===== config.mk =====
export PLATFORM = ihp-sg13g2
export DESIGN_NAME = fifo_byte_unpacker
export DESIGN_NICKNAME = d
export VERILOG_FILES = /design/src/rtl/fifo_byte_unpacker_pkg.sv /design/src/rtl/fifo_byte_unpacker.sv
export SDC_FILE = /design/constraint.sdc
export NUM_CORES = 1
export LEC_CHECK = 0
export ABC_AREA = 1
export BUFFER_PORTS_ARGS = -buffer_cell sg13g2_buf_4
export CAP_MARGIN = 30
export CELL_PAD_IN_SITES_DETAIL_PLACEMENT = 1
export CELL_PAD_IN_SITES_GLOBAL_PLACEMENT = 2
export CORE_MARGIN = 25
export CORE_UTILIZATION = 36
export CTS_CLUSTER_SIZE = 5
export DETAILED_ROUTE_END_ITERATION = 10
export PLACE_DENSITY_LB_ADDON = 0.12
export SYNTH_ARGS = -nofsm -noshare
export SYNTH_HDL_FRONTEND = slang
export SYNTH_SLANG_ARGS = --single-unit

===== constraint.sdc =====
create_clock -name clk -period 1.7 [get_ports clk]
set_input_delay 0.34 -clock clk [delete_from_list [all_inputs] [get_ports clk]]
set_output_delay 0.34 -clock clk [all_outputs]
set_load 0.1 [all_outputs]

===== src/rtl/fifo_byte_unpacker_pkg.sv =====
// Shared constants and state type for the FIFO byte unpacker.
// The FIFO word carries a 32-bit payload with a 2-bit "byte count minus one" field above it.
package fifo_byte_unpacker_pkg;

    localparam int NBYTES      = 4;
    localparam int FIFO_DSIZE  = 34;
    localparam int PAYLOAD_MSB = 31;
    localparam int CNT_LSB     = 32;
    localparam int CNT_MSB     = 33;

    typedef enum logic {
        EMPTY = 1'b0,
        HOLD  = 1'b1
    } state_t;

endpackage


===== src/rtl/fifo_byte_unpacker.sv =====
// Pops 34-bit words from the CDC FIFO read port and streams 1-4 bytes per word on a
// valid/ready byte interface. A word with fewer than four bytes ends a frame.
module fifo_byte_unpacker
    import fifo_byte_unpacker_pkg::*;
#(
    parameter bit MSB_FIRST = 1'b0,
    parameter int CNT_WIDTH = 16
) (
    input  logic                  clk,
    input  logic                  rst_n,
    input  logic                  enable,
    input  logic [FIFO_DSIZE-1:0] fifo_rdata,
    input  logic                  fifo_rempty,
    output logic                  fifo_rinc,
    output logic [7:0]            out_data,
    output logic                  out_valid,
    input  logic                  out_ready,
    output logic                  out_last,
    output logic [CNT_WIDTH-1:0]  word_cnt,
    output logic [CNT_WIDTH-1:0]  frame_cnt
);

    state_t                  r_state;
    logic [FIFO_DSIZE-1:0]   r_hold;
    logic [1:0]              r_idx;
    logic [CNT_WIDTH-1:0]    r_word_cnt;
    logic [CNT_WIDTH-1:0]    r_frame_cnt;

    logic [1:0]              w_nb;
    logic [1:0]              w_sel;
    logic [PAYLOAD_MSB:0]    w_payload;
    logic                    w_hold_valid;
    logic                    w_acc;
    logic                    w_done;
    logic                    w_pop;

    assign w_hold_valid = (r_state == HOLD);
    assign w_nb         = r_hold[CNT_MSB:CNT_LSB];
    assign w_payload    = r_hold[PAYLOAD_MSB:0];
    assign w_acc        = w_hold_valid & out_ready;
    assign w_done       = w_acc & (r_idx == w_nb);

    // A new word may be fetched in the same cycle the last byte of the current one is taken,
    // which is what gives gap-free streaming across word boundaries.
    assign w_pop        = rst_n & enable & ~fifo_rempty & (~w_hold_valid | w_done);
    assign fifo_rinc    = w_pop;

    assign w_sel        = MSB_FIRST ? (2'(NBYTES - 1) - r_idx) : r_idx;
    assign out_data     = w_payload[{w_sel, 3'b000} +: 8];
    assign out_valid    = w_hold_valid;
    assign out_last     = w_hold_valid & (r_idx == w_nb) & (w_nb != 2'd3);
    assign word_cnt     = r_word_cnt;
    assign frame_cnt    = r_frame_cnt;

    always_ff @(posedge clk or negedge rst_n) begin
        if (!rst_n) begin
            r_state     <= EMPTY;
            r_hold      <= '0;
            r_idx       <= 2'd0;
            r_word_cnt  <= '0;
            r_frame_cnt <= '0;
        end else if (w_pop) begin
            r_state    <= HOLD;
            r_hold     <= fifo_rdata;
            r_idx      <= 2'd0;
            r_word_cnt <= r_word_cnt + CNT_WIDTH'(1);
            if (fifo_rdata[CNT_MSB:CNT_LSB] != 2'd3) begin
                r_frame_cnt <= r_frame_cnt + CNT_WIDTH'(1);
            end
        end else if (w_done) begin
            r_state <= EMPTY;
            r_idx   <= 2'd0;
        end else if (w_acc) begin
            r_idx <= r_idx + 2'd1;
        end
    end

endmodule


==> impl_metrics.ini <==
[yosys]
syn-cell-area_um2 = 5710
synthXorXnorAreaFrac_pct = 7.63
synth_warnings = 1
yosysSeqAreaShare_pct = 59.2
synth_compound_area_share_pct = 5.27
synthSimpleGateAreaFrac_pct = 13.1
synthesis.nets = 324
synth.area.mux_share_pct = 10.8
synthDistinctLibCells = 24
synth_comb_area_leader = simple AND/OR/NAND/NOR gates
syn_area_per_cell_um2 = 20.0
ys_ff_latch = 69
syn_inst = 285

[layout]
regArea_um2 = 3380
antenna_cells = 0
drive_gt1_share_pct = 28.0
multi_input_area_um2 = 2100
nets = 444
nFillCells = 975
area_delta_synth_final_pct = 31.0
final_common_cell = buf_4
fin_area_um2 = 7480
final_cell_mix = buf_4 (81), dfrbpq_1 (69), nand2_1 (40)

[setup_path]
worst-r2r-setup-slack_ns = 0.15
cp_data_arrival_time_ns = 1.24
cp.required_ns = 1.36
slowest_delay_ns = 0.23
critical_path_buf_inv_count = 3
worstSetupPathType = flip-flop to output port
critPathCaptureType = output port
cp_common_cell = buf_2
cp_cell_sequence = buf_2 > buf_2 > a21oi_1 > a22oi_1 > buf_4
worstSetupStartpointType = flip-flop
crit_fanout = 8
critical_path.top_delay_family = buffers and inverters
critPathSlowestCell = dfrbpq_1

[timing]
fin_skew_ns = 0.00530
slew_headroom_pct = 90.4
hold_viol = 0
setup_tns_ns = 0
max_freq_ghz = 0.632
rsz0062_at_grt = no
fanout_violations = 1
period_share_pct = 93.1
worstMarginPinSlew_ns = 0.241
maxSlewViolCount = 0
fin_crit_ns = 1.58
setup_viol = 0

[routing]
ant_nets = 0
wl_per_cell_um = 29.6
viasPerCell = 5.63
first_pass_iters = 4
wl_metal4_um = 109
remaining_drc_errors = 0
routed_wl_um = 12200
vias = 2331
dr_wl_metal3_um = 5590
drt-initial-drc-count = 98
wl_metal2_um = 6540

[cts]
cts_made_buffers = 17
clk_pin_slew_ns = 0.03
clkLatencyLatePin_ns = 0.34
cts_hold_buf = 0
htreeDepth = 4
clock-sinks = 69
clockBufferDepth = 2
cts_tree = built
cts_root_buf = buf_4

[placement]
io_buffers = 81
placed_area_um2 = 6990
place.gp.congestion = 0.502
post-dp-hpwl_um = 9900

[hold_path]
hp-class = primary input to flip-flop

[pwr]
power_mw = 6.63
peakVddDrop_mv = 16.7
power.density_nw_per_um2 = 887
p_leak_nw = 500

[floorplan]
start_util_pct = 37.7
num_rows = 32
die_w_um = 176
die-area_um2 = 30900
core_um2 = 15200
io_pins = 82
die_h_um = 176
taps = 0

[run]
drv_cap = 0

[outcome]
failed_checks = fanout limit
status = complete, but fails checks

[global_routing]
grt_usage_pct = 5.54
antenna_found_initial = 0
grt-ovfl-total = 0
grt_pass1_vias = 2618
grt_pass1_wl_um = 18700
grt_max_degree = 17
-- cell usage after synthesis --
master | number | area [um^2]
buf_4 | 1 | 14.5
a21oi_2 | 1 | 14.5
xor2_1 | 9 | 131
nand3_1 | 7 | 63.5
xnor2_1 | 21 | 305
and3_1 | 1 | 12.7
nand2_1 | 40 | 290
mux2_1 | 34 | 617
o21ai_1 | 1 | 9.07
nand2_2 | 4 | 43.5
inv_4 | 1 | 10.9
and2_1 | 1 | 9.07
nor3_2 | 4 | 65.3
a22oi_1 | 8 | 86.8
buf_1 | 7 | 50.8
nor2b_2 | 1 | 12.7
dfrbpq_1 | 69 | 3380
inv_1 | 23 | 125
nor2_2 | 2 | 21.8
a21oi_1 | 21 | 191
nor3_1 | 7 | 63.5
nand4_1 | 4 | 43.5
nor2_1 | 17 | 123
buf_8 | 1 | 23.6
-- per-stage QoR --
stage | hold slack [ns] | utilization (%) | std cells | worst slack [ns]
CTS | 0.181 | 49.2 | 414 | 0.0115
finish | 0.194 | 49.3 | 414 | 0.118
global placement | 0.272 | 46.2 | 384 | 0.208
floorplan | 0.299 | - | 285 | 0.0145
detailed placement | 0.282 | 46.2 | 384 | 0.152
global route | 0.158 | 49.3 | 414 | 0.000886
-- routing by layer --
metal   global-route usage, %  vias to the layer above  share of wire, %
Metal4                      0                        0              0.89
Metal5                      0                        -                 0
Metal3                   9.20                       23                46
Metal1                      -                     1250                 -
Metal2                   13.4                     1058                53
-- report_power, final --
group	internal (mW)	switching (mW)
sequential	2.91	0.235
combinational	0.750	1.55
clock	0.728	0.461
total	4.39	2.24
-- state kept, by name (all words and copies together) (netlist names) --
| signal | cells |
|---|---|
| out_valid | 1 |
| frame_cnt | 16 |
| word_cnt | 16 |
| r_idx | 2 |
| r_hold | 34 |
-- path summary, 6_finish.rpt --
| path | cells past startpoint | start | to |
|---|---|---|---|
| hold reg to reg | 1 | frame_cnt[15] | frame_cnt[15] |
| max in group asynchronous | 4 | rst_n | frame_cnt[14] |
| setup / recovery | 5 | r_idx[0] | out_data[1] |
| hold / removal | 2 | fifo_rdata[15] | r_hold[15] |
| min in group asynchronous | 1 | rst_n | r_hold[6] |
| setup reg to reg | 10 | r_idx[1] | r_hold[18] |
-- timing repair --
| item | in CTS | in global routing |
|---|---|---|
| setup endpoints to repair | 1 | 5 |
| setup buffers | 2 | 0 |
| gates resized for setup | 0 | 3 |
-- layout make-up --
| cell class | count | share of cell area, % |
|---|---|---|
| clock buffer | 17 | 5.24 |
| clock inverter | 11 | 0.801 |
| inverter | 24 | 1.82 |
| multi-input combinational | 183 | 28.1 |
| sequential | 69 | 45.2 |
| timing repair buffer | 110 | 18.8 |
-- worst register-to-register path, delay by kind of cell (launching register included) --
kind          cells  stage delay (ns)
simple gates      4             0.24
flops             1             0.23
xor+xnor          1             0.16
buf+inv           4             0.63
mux               1             0.18
-- kinds of logic (layout without fill, tap and decap cells) --
group	after synthesis	after routing
flip-flops	69	69
buffers and inverters	33	162
AND/OR/NAND/NOR	88	88
AO/OA/AOI/OAI	31	31
multiplexers	34	34
XOR/XNOR	30	30
Note: power is estimated with default switching activity, not from simulation.
